===== config.mk =====
export PLATFORM = ihp-sg13g2
export DESIGN_NAME = slicer_err_gen
export DESIGN_NICKNAME = d
export VERILOG_FILES = /design/src/rtl/slicer_err_gen_pkg.sv /design/src/rtl/slicer_err_gen_lfsr_win.sv /design/src/rtl/slicer_err_gen.sv
export SDC_FILE = /design/constraint.sdc
export NUM_CORES = 1
export LEC_CHECK = 0
export ABC_AREA = 1
export BUFFER_PORTS_ARGS = -buffer_cell sg13g2_buf_1
export CAP_MARGIN = 20
export CELL_PAD_IN_SITES_DETAIL_PLACEMENT = 2
export CELL_PAD_IN_SITES_GLOBAL_PLACEMENT = 2
export CORE_ASPECT_RATIO = 0.6
export CORE_UTILIZATION = 30
export CTS_BUF_LIST = sg13g2_buf_16
export CTS_CLUSTER_SIZE = 4
export DETAILED_ROUTE_END_ITERATION = 6
export PLACE_DENSITY_LB_ADDON = 0.1
export SETUP_SLACK_MARGIN = 0.02
export SKIP_LAST_GASP = 1
export SYNTH_ARGS = -nofsm -noshare
export SYNTH_HDL_FRONTEND = slang
export SYNTH_SLANG_ARGS = --single-unit

===== constraint.sdc =====
create_clock -name sys_clk -period 7.9 [get_ports sys_clk]
set_input_delay 0.395 -clock sys_clk [delete_from_list [all_inputs] [get_ports sys_clk]]
set_output_delay 0.395 -clock sys_clk [all_outputs]
set_load 0.02 [all_outputs]

===== src/rtl/slicer_err_gen_pkg.sv =====
// slicer_err_gen_pkg: shared widths, decision encodings, saturation helper and LFSR tap table
// for the 4-ASK slicer.
package slicer_err_gen_pkg;
    localparam int DW = 18;
    localparam int IW = 20;
    localparam logic signed [DW-1:0] MAX18 = 18'sh1ffff;
    localparam logic signed [DW-1:0] MIN18 = 18'sh20000;
    typedef enum logic [1:0] {
        SYM_M3 = 2'b00,
        SYM_M1 = 2'b01,
        SYM_P1 = 2'b10,
        SYM_P3 = 2'b11
    } sym_t;
    localparam logic [23:0] LFSR_SEED = 24'hffffff;
    // Maximal-length feedback taps, bit t-1 set for tap position t.
    function automatic logic [23:0] lfsr_taps(input int w);
        case (w)
            4:       return 24'h00000c;
            5:       return 24'h000014;
            6:       return 24'h000030;
            7:       return 24'h000060;
            8:       return 24'h0000b8;
            9:       return 24'h000110;
            10:      return 24'h000240;
            11:      return 24'h000500;
            12:      return 24'h000829;
            13:      return 24'h00100d;
            14:      return 24'h002015;
            15:      return 24'h006000;
            16:      return 24'h00d008;
            17:      return 24'h012000;
            18:      return 24'h020400;
            19:      return 24'h040023;
            20:      return 24'h090000;
            21:      return 24'h140000;
            22:      return 24'h300000;
            23:      return 24'h420000;
            default: return 24'he10000;
        endcase
    endfunction
    function automatic logic signed [DW-1:0] sat18(input logic signed [IW-1:0] v);
        return v > 20'sd131071 ? MAX18 : v < -20'sd131072 ? MIN18 : v[DW-1:0];
    endfunction
endpackage


===== src/rtl/slicer_err_gen_lfsr_win.sv =====
// lfsr_win: Fibonacci LFSR measurement-window timer, seeded all-ones; at_seed flags that the
// next advance returns the register to the seed.
module lfsr_win
    import slicer_err_gen_pkg::*;
#(
    parameter int LFSR_WID = 22
) (
    input  logic                sys_clk,
    input  logic                reset_n,
    input  logic                adv,
    output logic [LFSR_WID-1:0] state,
    output logic                at_seed
);
    localparam logic [23:0] TAPS_ALL = lfsr_taps(LFSR_WID);
    localparam logic [LFSR_WID-1:0] TAPS = TAPS_ALL[LFSR_WID-1:0];
    localparam logic [LFSR_WID-1:0] SEED = LFSR_SEED[LFSR_WID-1:0];
    logic [LFSR_WID-1:0] nxt;
    assign nxt = {state[LFSR_WID-2:0], ^(state & TAPS)};
    assign at_seed = nxt == SEED;
    always_ff @(posedge sys_clk or negedge reset_n)
        if (!reset_n)
            state <= SEED;
        else if (adv)
            state <= nxt;
endmodule


===== src/rtl/slicer_err_gen.sv =====
// slicer_err_gen: 4-ASK slicer with registered decision/error and an LFSR-timed window pulse.
// Define SLICER_DC_CORR_EN to subtract dc_est from the sample before slicing.
module slicer_err_gen
    import slicer_err_gen_pkg::*;
#(
    parameter int LFSR_WID = 22
) (
    input  logic               sys_clk,
    input  logic               reset_n,
    input  logic               sym_clk_en,
    input  logic signed [17:0] sample_in,
    input  logic signed [17:0] ref_a,
    input  logic signed [17:0] dc_est,
    output logic [1:0]         dec_sym,
    output logic signed [17:0] error,
    output logic               clr_acc
);
    logic signed [IW-1:0] x, a1, a2, a3, lvl;
    logic                 bad_ref, at_seed;
    logic [LFSR_WID-1:0]  unused_state;
    sym_t                 sym;
`ifdef SLICER_DC_CORR_EN
    assign x = IW'(sat18(IW'(sample_in) - IW'(dc_est)));
`else
    logic unused_dc;
    assign unused_dc = ^dc_est;
    assign x = IW'(sample_in);
`endif
    assign a1 = IW'(ref_a);
    assign a2 = a1 <<< 1;
    assign a3 = a2 + a1;
    assign bad_ref = ref_a <= 18'sd0;
    // Ties land in the upper region because every threshold test is >=.
    assign sym = bad_ref ? SYM_P1 : x >= a2 ? SYM_P3 : x >= 20'sd0 ? SYM_P1 : x >= -a2 ? SYM_M1 : SYM_M3;
    assign lvl = bad_ref ? '0 : sym == SYM_P3 ? a3 : sym == SYM_P1 ? a1 : sym == SYM_M1 ? -a1 : -a3;
    always_ff @(posedge sys_clk or negedge reset_n)
        if (!reset_n) begin
            dec_sym <= SYM_P1;
            error   <= '0;
            clr_acc <= 1'b0;
        end else if (sym_clk_en) begin
            dec_sym <= sym;
            error   <= sat18(x - lvl);
            clr_acc <= at_seed;
        end
    lfsr_win #(.LFSR_WID(LFSR_WID)) u_win (
        .sys_clk (sys_clk),
        .reset_n (reset_n),
        .adv     (sym_clk_en),
        .state   (unused_state),
        .at_seed (at_seed)
    );
endmodule


==> impl_summary.md, run 1 <==
Outcome
The run finished with clean final reports.

Timing
Subtracting the final worst setup slack from the clock period gives 4121 ps. The post-route clock skew is 1.312 ps. The final hold violation count is 0. Of the available clock period, the critical path in the final layout requires 0.5216. The accumulated negative setup slack is 0 ps.

The number of max-fanout violations in the final report is 0. Based on the critical path, the design can be clocked at up to 242.7 MHz. Setup repair after global routing left no endpoint under its margin. The transition at the pin with the smallest max-transition slack is 369.6 ps. Setup violations remaining at the end of the flow were counted as 0. Setup slack on the critical path of the routed design comes to 3779 ps. The max-slew violation count is 0. The worst-case headroom to the max-slew limit is 0.8526.

Worst setup path
The cell with the largest stage delay on the worst path is buf_1. The setup slack of the worst register-to-register path is between 6000 and 7000 ps. The startpoint of the lowest-slack register-to-register path is u_win.state[9]. The data arrival time of the worst path is between 4000 and 5000 ps. For this run, the slowest stage of the critical path takes 290 ps. In this run the number of cells on the critical path is 43. The kind of launch point of the worst setup path is a primary input.

The count of buffer and inverter cells on the critical path is 9. On the critical path the largest part of the delay comes from simple AND/OR/NAND/NOR gates. The cell depth of the worst flop-to-flop path is 5. In this design, the critical path's most frequently occurring cell is nand2_2. The kind of critical path is in -> reg. The largest driver fanout on the critical path is 8. At the worst endpoint, the required time is roughly 7900 ps. In this run the critical register-to-register path is captured at clr_acc. STA classifies the critical path endpoint as a register.

Clock tree
The number of H-tree branching levels is 3. The number of setup buffers added after CTS is 0. The clock network latency to the later pin of the worst-skew pair is 160 ps. The clock sink count is 43.

The TritonCTS clock tree is built. Clock-pin slew was measured on the worst setup and hold paths at roughly 20 ps. The number of hold buffers added after CTS is 0. The cell sitting at the root of the clock tree is a buf_16.

The clock passes through at most 2 buffers. Post-CTS repair changed the size of 0 cells. In this run, CTS created clock tree buffers numbering 9.

Global route
Across every metal layer, demand over resource in global routing totals 0.07383. The maximum number of pins on one net before global-route repair is 9. The total overflow left after global routing is 0. In the global route stage, Metal2 resource usage came out at 0.1636. The via count of the first global-routing pass came to 5239. The Metal3 global-route usage is 0.1341. The layer flagged by global routing as most heavily used is Metal2. The Metal4 capacity usage during global routing is 0.0003362. The first-pass GRT wire length is 34550 microns. The number of antenna violations at the first check in global routing is 0.

Hold path
The number of cells on the worst hold path is 2. The class of the most critical hold timing path is reg -> reg. The startpoint of the lowest-slack hold path is u_win.state[6]. The worst min-delay path endpoint is u_win.state[7].

Run
The number of max-cap violations is 0.

Finish
In the final layout, the share of cells above drive strength 1 is 0.09219. The share of the core filled with cells is 0.3459. In the final design database the tool counted 835 nets.

Once layout is done, the placed cells without fillers occupy 8756 sq um. The synthesis-to-layout area growth is 10.31%. The number of inserted diodes is 0.

Detailed routing
The average vias per placed instance is approximately 6. The detailed router's first-iteration violation count is 185. The remaining number of nets flagged by the antenna check after routing is 0. The overall via count from detail_route is 4616. For this block, the routed nets add up to 21610 microns of wire. After detailed routing, the average wire length per cell comes to 27.66 microns. The number of remaining DRC errors is 0.

The first detailed-routing pass ran for 4 iterations.

Synth
By count the netlist is led by 126 x nand2_1, 98 x nor2_1, 79 x inv_1, 77 x a21oi_1, 50 x o21ai_1. Yosys attributes the largest share of cell area to dfrbpq_1 27%, nand2_1 12%, nor2_1 9.0%. The share of the Yosys chip area taken by registers is 0.2654. By instance count, the leading cell after synthesis is nand2_1. The number of nets handed over by synthesis was 765. The number of register bits inferred by synthesis is 43. The netlist area before placement is 7938 sq um. Synthesis instantiated 33 different standard cells from the library. The cell count after synthesis is 708. Of all cell types, the one taking the most synthesized area is dfrbpq_1. The share of synthesized area in the top cell type comes to 0.2654. In this run the mean area of a mapped cell was ~11 sq um. The predominant post-synthesis flop cell is dfrbpq_1. The number of warnings reported in the yosys synthesis log is 1.

Placement
In this run the cell area measured after placement is about 8300 sq um. The pre-CTS worst setup slack is 3614 ps. Input and output buffers added on the ports amount to approximately 60. The placed wire-length estimate after detailed placement is 18630 microns. At the end of routability-driven placement, the weighted congestion stood at 0.4826.

Power
Total power for the finished layout comes to between 800 and 900 uW. The static power due to leakage is 1.041 uW. Dividing total power by cell area gives a power density of 93.33 nW/um^2. The worst IR drop on VDD is 1.656 mV.

Die
The die covers 39450 sq um. The die is 245 microns wide. The height of the chip is 161 microns.

The number of rows created at floorplan is 32. The total area inside the core boundary comes to 25310 sq um. Across the placement rows, the number of tap cells is 0. For this configuration, the core starts out at a cell density of 0.3136.

The boundary pin count is 78.
## worst max path at each step
stage / slack, ps / endpoint / startpoint
2_1_floorplan: 4690 / error[16] / ref_a[1]
3_3_place_gp: 3710 / error[16] / ref_a[1]
3_5_place_dp: 3610 / error[16] / ref_a[1]
4_1_cts: 3780 / error[16] / ref_a[1]
5_1_grt: 3330 / error[16] / ref_a[1]
6_report: 3780 / error[16] / ref_a[1]
## worst register-to-register path, stage by stage (launching register included)
cell,delay [ps]
dfrbpq_1,190
inv_1,60
nand4_1,140
nor4_1,150
nand4_1,210
o21ai_1,130
## layout by cell type (no fill, tap or decap), drive strengths merged
cell type  instances
or2                1
buf               97
nand2            162
a22oi             14
xnor2             26
mux2               3
nand3b             1
nand3             27
nor3               4
a21oi             82
xor2              18
a21o               6
nor4               6
nand4              5
dfrbpq            43
o21ai             50
nand2b            18
nor2b             11
and2               3
nor2             108
a221oi             4
inv               92
## power breakdown
| part | switching, uW | internal [uW] |
|---|---|---|
| Combinational | 141 | 76.0 |
| Clock | 70.3 | 167 |
| Sequential | 17.0 | 345 |
## through the flow
stage,std cells,hold WS [ps]
2_1_floorplan,708,262.5
3_3_place_gp,767,272.9
3_5_place_dp,767,282.3
4_1_cts,781,294.4
5_1_grt,781,308.6
6_report,781,289.8
## cell families (layout without fill, tap and decap cells)
kind of cell	Yosys count	in the layout	synth area share
AO/OA/AOI/OAI	156	156	0.1903
multiplexers	3	3	0.006858
XOR/XNOR	44	44	0.08046
buffers and inverters	116	189	0.09692
flip-flops	43	43	0.2654
AND/OR/NAND/NOR	346	346	0.3600
## sequential cells by signal, indices dropped and copies added, names as in the netlist
signal and count:
u_win.state 22, error 18, clr_acc 1, dec_sym 2
## routing by layer
layer	up-vias	routed length, microns
Metal1	2446	-
Metal2	2142	10620
Metal3	28	10890
Metal4	0	97
Metal5	-	0
## final cells by class
cell class,instances,area [sq um]
clock buffers,9,408.2
clock inverters,5,27.22
fillers,1902,16560
inverters,87,513.5
multi-input cells,549,5062
flip-flops and latches,43,2107
repair buffers,88,638.7
Note: power is estimated with default switching activity, not from simulation.
==> run 2, diff against run 1 <==
--- a/config.mk
+++ b/config.mk
@@ -5,7 +5,7 @@
 export SDC_FILE = /design/constraint.sdc
 export NUM_CORES = 1
 export LEC_CHECK = 0
-export ABC_AREA = 1
+export ABC_AREA = 0
 export BUFFER_PORTS_ARGS = -buffer_cell sg13g2_buf_1
 export CAP_MARGIN = 20
 export CELL_PAD_IN_SITES_DETAIL_PLACEMENT = 2
==> constraint.sdc (replaced) <==
create_clock -name sys_clk -period 3.6 [get_ports sys_clk]
set_input_delay 0.18 -clock sys_clk [delete_from_list [all_inputs] [get_ports sys_clk]]
set_output_delay 0.18 -clock sys_clk [all_outputs]
set_load 0.02 [all_outputs]
==> run 2 against run 1 <==
  * The flow now finishes with violations (negative setup slack)
  * Non-clock buffer count up 301
  * Clock skew up 2.1 ps
  * Sequential cell count unchanged
  * Critical path depth down 6
  * Synthesized cell count up 11%
  * Sequential power up 130%
  * Final cell count up 42%
  * Combinational power rose to 3.4 times the previous value
  * Sequential share of layout area down 7.3 points
  * Worst setup slack worse by 4000 ps
  * Register-to-register slack worse by 4100 ps
  * Largest power group unchanged
==> impl_summary.md, run 2 <==
Outcome
The run finished, with violations left. The checks that failed: negative setup slack.

Timing
The number of max-fanout violations in the final report is 0 (unchanged). The final hold slack is 212.6 ps (-77.20 ps). The time the worst path needs with I/O delays and setup is 3868 ps.

The count of endpoints failing setup in the final report is 8 (+8). The accumulated negative setup slack is -1514 ps (-1514 ps). The transition at the pin with the smallest max-transition slack is 312.8 ps (-56.86 ps). The worst-case headroom to the max-slew limit came to 0.8753 (+0.02268). The max-slew violation count is 0 (unchanged).

The post-route clock skew came to 3.398 ps (+2.086 ps). The post-route fraction of the period consumed by the critical path is 1.074. Setup repair after global routing could not meet its margin everywhere. The highest clock rate is 258.5 MHz. The minimum setup slack in the final design is -267.9 ps (-4047 ps). The final hold violation count was 0 (unchanged).

Synth
The fraction of post-synthesis cell area in the top cell type by area was 0.2204 (-0.04502). The predominant post-synthesis flop cell is dfrbpq_1. The netlist area before placement is 9560 sq um (+20%).

The number of nets in the synthesized netlist is 840 (+9.8%). The largest family of logic cells by synthesized area is simple AND/OR/NAND/NOR gates. The post-synthesis share of cell area spent on xor and xnor gates came to 0.06681 (-0.01365). By area the synthesized netlist is led by dfrbpq_1 22%, mux2_1 8.2%, xnor2_1 5.9%. The leading area contributor after synthesis is dfrbpq_1. The number of distinct library cell variants in the gate-level netlist after synthesis came to 34 (+3.0%). The number of register bits inferred by synthesis is 43 (unchanged). Counting instances in the post-synthesis netlist gives the leading cell types as 73 x nor2_1, 60 x a21oi_1, 58 x nand2_1, 55 x o21ai_1, 52 x buf_1. The proportion of synthesized area in mux cells is 0.08162 (+0.07476). The compound-cell area share of the yosys netlist came to 0.1981 (+0.007718). The fraction of the mapped netlist area in simple logic gates was 0.3352 (-0.02482). The leading cell type by number of instances after synthesis is nor2_1.

The fraction of the yosys area taken by sequential cells is 0.2204 (-0.04502). The synthesized area per cell is 12.21 sq um (+8.9%). The cell count after synthesis is 783 (+11%). The number of warnings reported in the yosys synthesis log was 1 (unchanged).

Worst setup path
On the critical path, the stage with the largest delay is an instance of or4_1. The type of element capturing the critical path is a register. The critical path in this run is classified as in -> reg. The library cell appearing most often on the critical path is buf_1.

The largest driver fanout on the critical path was 6 (-2). The kind of launch point of the worst setup path is a primary input. The data arrival time of the worst path came to 3900 ps (-260 ps). The worst stage delay on the critical path came to 250 ps (-40 ps). The count of buffer and inverter cells on the critical path is 22 (+13). Grouping stages by cell kind, the critical path spends the most delay in buffers and inverters. The data required time at the worst endpoint is 3630 ps (-4310 ps). The setup slack of the worst register-to-register path is 2750 ps (-4130 ps).

Clock tree
Clock tree synthesis selected as its root buffer the cell buf_16. The clock sink count is 43 (unchanged). The TritonCTS clock tree is built. The clock transition at the registers of the reported paths is 20 ps (about the same). The maximum root-to-sink buffer count is 2 (unchanged). The number of H-tree branching levels is 3 (unchanged).

The CTS buffer count is 9 (unchanged). The clock network latency to the later pin of the worst-skew pair came to 160 ps (about the same).

Finish
The final layout net count is 1162 (+39%). The sequential cell area in the final layout is 2107 sq um (unchanged). The area of combinational cells with multiple inputs is 6664 sq um (+32%). The share of the core filled with cells was 0.4026 (+0.05668). The largest registers in the layout are u_win.state (22), error (18), dec_sym (2). The synthesis-to-layout area growth is 31.75%. Ranked by flip-flop count, first place goes to u_win.state.

The number of filler cells placed in the layout is 2307 (+21%). The library cells used most frequently in the layout, excluding fill and tap cells, are 330 x buf_1, 69 x nor2_1, 56 x nand2_1, 55 x o21ai_1, 55 x a21oi_1. The flip-flop count of the largest register, all copies and words added is 22 (unchanged). The most frequent standard cell in the layout excluding fill and tap cells is buf_1. The share of final-layout standard cells stronger than drive strength 1 is 0.09928 (+0.007088). The number of inserted diodes is 0 (unchanged).

Die
The die boundary width came to 265.5 microns (+8.4%). The area of the die is 46000 sq um (+17%). The placeable core region was 31290 sq um (+24%). The height of the chip came to 173.3 microns (+7.6%). The starting density of the core came to 0.3056 (-0.008020). The boundary pin count came to 78 (unchanged). The number of rows created at floorplan came to 36 (+13%). The well-tap cell count is 0 (unchanged).

Power
The part of the power in combinational logic was 0.353 (+0.087). The static power due to leakage came to 1.193 uW (+15%). The fraction of power consumed by the clock network is 0.248 (-0.044). The share of total power consumed by net switching is 0.3000 (+0.02057). The worst IR drop on VDD is 3.380 mV (+100%). The power density normalized to cell area was 167.5 nW/um^2 (+79%). The reported net switching power was 632.9 uW (+180%).

The internal power component is 1476 uW (+150%). The total chip power is 2110 uW (+160%). The sequential share of power is 0.399 (-0.044).

Placement
The number of I/O port buffers is 59 (unchanged). The placer congestion estimate is 0.4827 (about the same). The pre-CTS worst setup slack was -620.4 ps (-4235 ps). The placed wire-length estimate after detailed placement is 28460 microns (+53%).

Run
The number of max-cap violations came to 0 (unchanged).

Hold path
The class of the most critical hold timing path is in -> async.

Detailed routing
The remaining number of nets flagged by the antenna check after routing is 0 (unchanged). The overall via count from detail_route is 6787 (+47%). The average vias per placed instance was 6.125 (+3.6%). The total wire length after detailed routing was 34880 microns (+61%). The number of remaining DRC errors is 0 (unchanged). The detail-routed net length per standard cell is 31.48 microns (+14%). The detailed router's first-iteration violation count is 455 (+150%). The first-pass detailed-route iteration total is 4 (unchanged).

Global route
The aggregate global routing overflow is 0 (unchanged). The number of antenna violations at the first check in global routing was 0 (unchanged). The via count of the first global-routing pass is 7501 (+43%). The maximum number of pins on one net before global-route repair is 9 (unchanged). The first-pass GRT wire length is 53580 microns (+55%). The overall global routing resource usage is 0.09844 (+0.02461).
-- run 2: cell types whose count changed after synthesis, moves of 16 or more --
cell / before / now
mux2_1: 3 / 43
a221oi_1: 4 / 20
a21oi_1: 77 / 60
nor2_1: 98 / 73
nand2_2: 36 / 0
and2_1: 2 / 20
nand4_1: 5 / 24
inv_1: 79 / 46
nand2_1: 126 / 58
nor3_1: 4 / 29
buf_1: 23 / 52
-- run 2: layer usage --
metal	routed length, microns	vias to the layer above	GRT usage
Metal5	0	-	0
Metal4	624	0	0
Metal3	16770	103	0.1723
Metal2	17490	3256	0.2256
Metal1	-	3428	-
-- run 2: cells by family after synthesis --
group | after synthesis
AND/OR/NAND/NOR | 347
AO/OA/AOI/OAI | 182
buffers and inverters | 124
XOR/XNOR | 44
multiplexers | 43
flip-flops | 43
-- run 2: layout make-up --
type                       count  share of cell area
multi-input combinational    616              0.5291
timing repair buffer         389              0.2492
sequential                    43              0.1672
inverter                      46             0.01988
clock buffer                   9             0.03241
clock inverter                 5            0.002161
-- run 2: worst register-to-register path, stage by stage, from the launching register on --
cell and delay (ps):
dfrbpq_1 200, nor4_1 240, nand4_1 150, o21ai_1 130
-- run 2: path summary, 6_finish.rpt --
| kind | start | cells after the start | to |
|---|---|---|---|
| max | ref_a[9] | 37 | error[7] |
| min | reset_n | 1 | u_win.state[4] |
| max reg2reg | u_win.state[11] | 3 | clr_acc |
| min reg2reg | error[1] | 2 | error[1] |
| max in group asynchronous | reset_n | 3 | u_win.state[20] |
| min in group sys_clk | sym_clk_en | 3 | error[13] |
-- run 2: metrics by stage --
| stage | instances | area, sq um |
|---|---|---|
| after floorplan | 783 | 9560 |
| after global placement | 1043 | 11440 |
| after detailed placement | 1043 | 11440 |
| after CTS | 1095 | 12400 |
| after global routing | 1108 | 12600 |
| final | 1108 | 12600 |
-- run 2: power by group through the flow --
stage | clock network (uW) | registers, uW | logic [uW]
5_1_grt | 547 | 857 | 817
3_3_place_gp | 0 | 844 | 650
4_1_cts | 530 | 846 | 713
3_5_place_dp | 0 | 850 | 679
6_report | 523 | 843 | 744
2_1_floorplan | 0 | 863 | 395
-- run 2: what timing repair did --
item	4_1_cts	5_1_grt
hold buffers	0	0
resized for setup	37	19
setup buffers	38	16
endpoints found under the setup margin	9	11
pin swaps	33	31
gates cloned	0	0
==> run 3, diff against run 2 <==
--- a/config.mk
+++ b/config.mk
@@ -5,7 +5,7 @@
 export SDC_FILE = /design/constraint.sdc
 export NUM_CORES = 1
 export LEC_CHECK = 0
-export ABC_AREA = 0
+export ABC_AREA = 1
 export BUFFER_PORTS_ARGS = -buffer_cell sg13g2_buf_1
 export CAP_MARGIN = 20
 export CELL_PAD_IN_SITES_DETAIL_PLACEMENT = 2
==> run 3 against run 2 <==
  * The run now ends clean
  * Global-route usage is 2.4 points lower
  * Power is 13% lower
  * Fmax is 12% higher
  * Combinational power is 29% lower
  * Via count is 25% lower
  * Hold slack better by 75 ps
  * Register-to-register slack worse by 50 ps
  * Count of clock-buffer cells in the layout stayed put
  * Clock power hardly changed
  * Sequential cell count stayed put
==> impl_summary.md, run 3 (synthesized netlist as in run 1, its figures left out) <==
Timing
The time the worst path needs with I/O delays and setup came to 3449 ps (-418.4 ps). The post-route clock skew came to 1.799 ps (-1.599 ps). The final hold slack is 287.6 ps (+74.97 ps). The post-route fraction of the period consumed by the critical path is 0.9582 (-0.1162). The worst-case headroom to the max-slew limit is 0.9004 (+0.02517). The count of endpoints failing setup in the final report is 0 (-8). The max-slew violation count is 0 (unchanged). The final hold violation count is 0 (unchanged). The highest clock rate is 289.9 MHz (+12%). The transition at the pin with the smallest max-transition slack is 249.6 ps (-63.11 ps). The number of max-fanout violations in the final report is 0 (unchanged).

Clock tree
The TritonCTS clock tree is built. The number of hold buffers added after CTS was 0 (unchanged). The CTS buffer count is 9 (unchanged). The CTS root buffer is buf_16. The clock transition at the registers of the reported paths was 20 ps (about the same). The clock network latency to the later pin of the worst-skew pair was 160 ps (about the same). The number of H-tree branching levels was 3 (unchanged). The clock sink count is 43 (unchanged). The maximum root-to-sink buffer count is 2 (unchanged).

Die
The number of rows created at floorplan is 32 (-11%). The die boundary width is 245 microns (-7.7%). The placeable core region is 25310 sq um (-19%). The area of the die is 39450 sq um (-14%). The well-tap cell count is 0 (unchanged). The starting density of the core was 0.3136 (+0.008020). The height of the chip is 161 microns (-7.1%). The boundary pin count is 78 (unchanged).

Worst setup path
The largest driver fanout on the critical path is 4 (-2). The cell depth of the worst flop-to-flop path is 5 (+2). The startpoint of the lowest-slack register-to-register path is u_win.state[9]. For this design, the slowest cell found on the critical path is nor2_2. The worst setup path is launched from a primary input. The library cell appearing most often on the critical path is buf_1. The worst reg2reg path endpoint is clr_acc. The data arrival time of the worst path is 3490 ps (-410 ps). The worst setup path is captured at a register. The setup slack of the worst register-to-register path was 2700 ps (-50 ps). The worst stage delay on the critical path came to 120 ps (-130 ps). The worst setup path is of the in -> reg kind.

The data required time at the worst endpoint came to 3640 ps (about the same).

Power
The worst IR drop on VDD was 3.029 mV (-10%). The fraction of power consumed by the clock network is 0.284 (+0.036). The sequential share of power is 0.429 (+0.030). The static power due to leakage is 0.9854 uW (-17%).

The part of the power in combinational logic is 0.287 (-0.066). The reported net switching power is 524.0 uW (-17%). The share of total power consumed by net switching is 0.2839 (-0.01609). The internal power component came to 1321 uW (-10%). The power density normalized to cell area came to 189.7 nW/um^2 (+13%).

Finish
The largest registers in the layout are u_win.state (22), error (18), dec_sym (2). The sequential cell area in the final layout is 2107 sq um (unchanged). The final layout net count is 947 (-19%). The most frequent standard cell in the layout excluding fill and tap cells is buf_1.

In the layout the commonest cells are 190 x buf_1, 109 x nand2_1, 88 x nor2_1, 83 x inv_1, 74 x a21oi_1. The area of combinational cells with multiple inputs is 5184 sq um (-22%). The register bank with the most flops is u_win.state.

The number of inserted diodes is 0 (unchanged). The share of final-layout standard cells stronger than drive strength 1 is 0.1277 (+0.02838). The synthesis-to-layout area growth is 22.56%.

The flip-flop count of the largest register, all copies and words added is 22 (unchanged). The number of filler cells placed in the layout is 1895 (-18%). The final instance area is 9729 sq um (-23%).

Global route
The maximum number of pins on one net before global-route repair is 9 (unchanged). The via count of the first global-routing pass was 5483 (-27%). The aggregate global routing overflow is 0 (unchanged). The first-pass GRT wire length is 35470 microns (-34%). The number of antenna violations at the first check in global routing was 0 (unchanged). The overall global routing resource usage was 0.07477 (-0.02366).

Hold path
The worst hold path terminates at u_win.state[18]. The startpoint of the lowest-slack hold path is u_win.state[17]. The path class of the tightest hold or removal check is reg -> reg. The number of cells on the worst hold path is 2.

Detailed routing
The detailed router's first-iteration violation count is 194 (-57%). The first-pass detailed-route iteration total is 4 (unchanged). The remaining number of nets flagged by the antenna check after routing came to 0 (unchanged). The overall via count from detail_route is 5067 (-25%). The detail-routed net length per standard cell is 26.34 microns (-16%).

The total wire length after detailed routing was 23520 microns (-33%). The number of remaining DRC errors is 0 (unchanged). The average vias per placed instance came to 5.674 (-7.4%).

Outcome
The flow ran to the end, and the final reports show no timing, DRC or antenna violations.

Placement
The placed wire-length estimate after detailed placement was 18990 microns (-33%). The cell area after placement is 8711 sq um (-24%). The number of I/O port buffers was 59 (unchanged). The placer congestion estimate is 0.4813 (-0.29%).

Run
The number of max-cap violations is 0 (unchanged).
[run 3: repair_timing]
item,CTS,global route
gates resized for setup,0,39
setup endpoints to repair,0,8
setup buffers,0,61
[run 3: worst max-delay path by stage]
stage	from	endpoint	slack, ps	depth (start not counted)
detailed placement	ref_a[0]	error[16]	-0.5	42
global placement	ref_a[2]	error[16]	90	45
global route	ref_a[1]	error[2]	-210	49
CTS	ref_a[2]	error[16]	170	42
finish	ref_a[0]	error[2]	150	47
floorplan	ref_a[1]	error[16]	610	44
[run 3: final cells by class]
type                            instances  share of cell area
Multi-Input combinational cell        549              0.5328
Timing Repair Buffer                  200              0.1526
Sequential cell                        43              0.2165
Clock buffer                            9             0.04196
Clock inverter                          5            0.002797
Inverter                               87             0.05334
[run 3: power by group through the flow]
stage               Combinational [uW]  Clock (uW)  Sequential (uW)
floorplan                          307           0              813
global placement                   484           0              796
detailed placement                 504           0              798
CTS                                507         528              795
global route                       596         551              804
finish                             530         524              792
[run 3: worst max-delay path, delay by kind of cell]
kind / cells / cell delay (ps)
and+or+nand+nor: 24 / 1620
xor gates and xnor gates: 1 / 100
buffers and inverters: 20 / 1400
AOI/OAI and AO/OA: 2 / 190
[run 3: stage by stage]
step	total power (uW)	util	instances	setup WS, ps	setup TNS [ps]
final	1846	0.3843	893	150.5	0
after floorplan	1120	-	708	605.9	0
after CTS	1830	0.3613	832	171.1	0
after global placement	1280	0.3441	818	93.65	0
after detailed placement	1302	0.3441	818	-0.5451	-0.5451
after global routing	1951	0.3843	893	-209.6	-393.1
[run 3: metal layers]
layer | up-vias | track usage | routed length (microns)
Metal1 | 2684 | - | -
Metal2 | 2343 | 0.1698 | 12010
Metal3 | 40 | 0.1325 | 11220
Metal4 | 0 | 0.0006723 | 291
Metal5 | - | 0 | 0
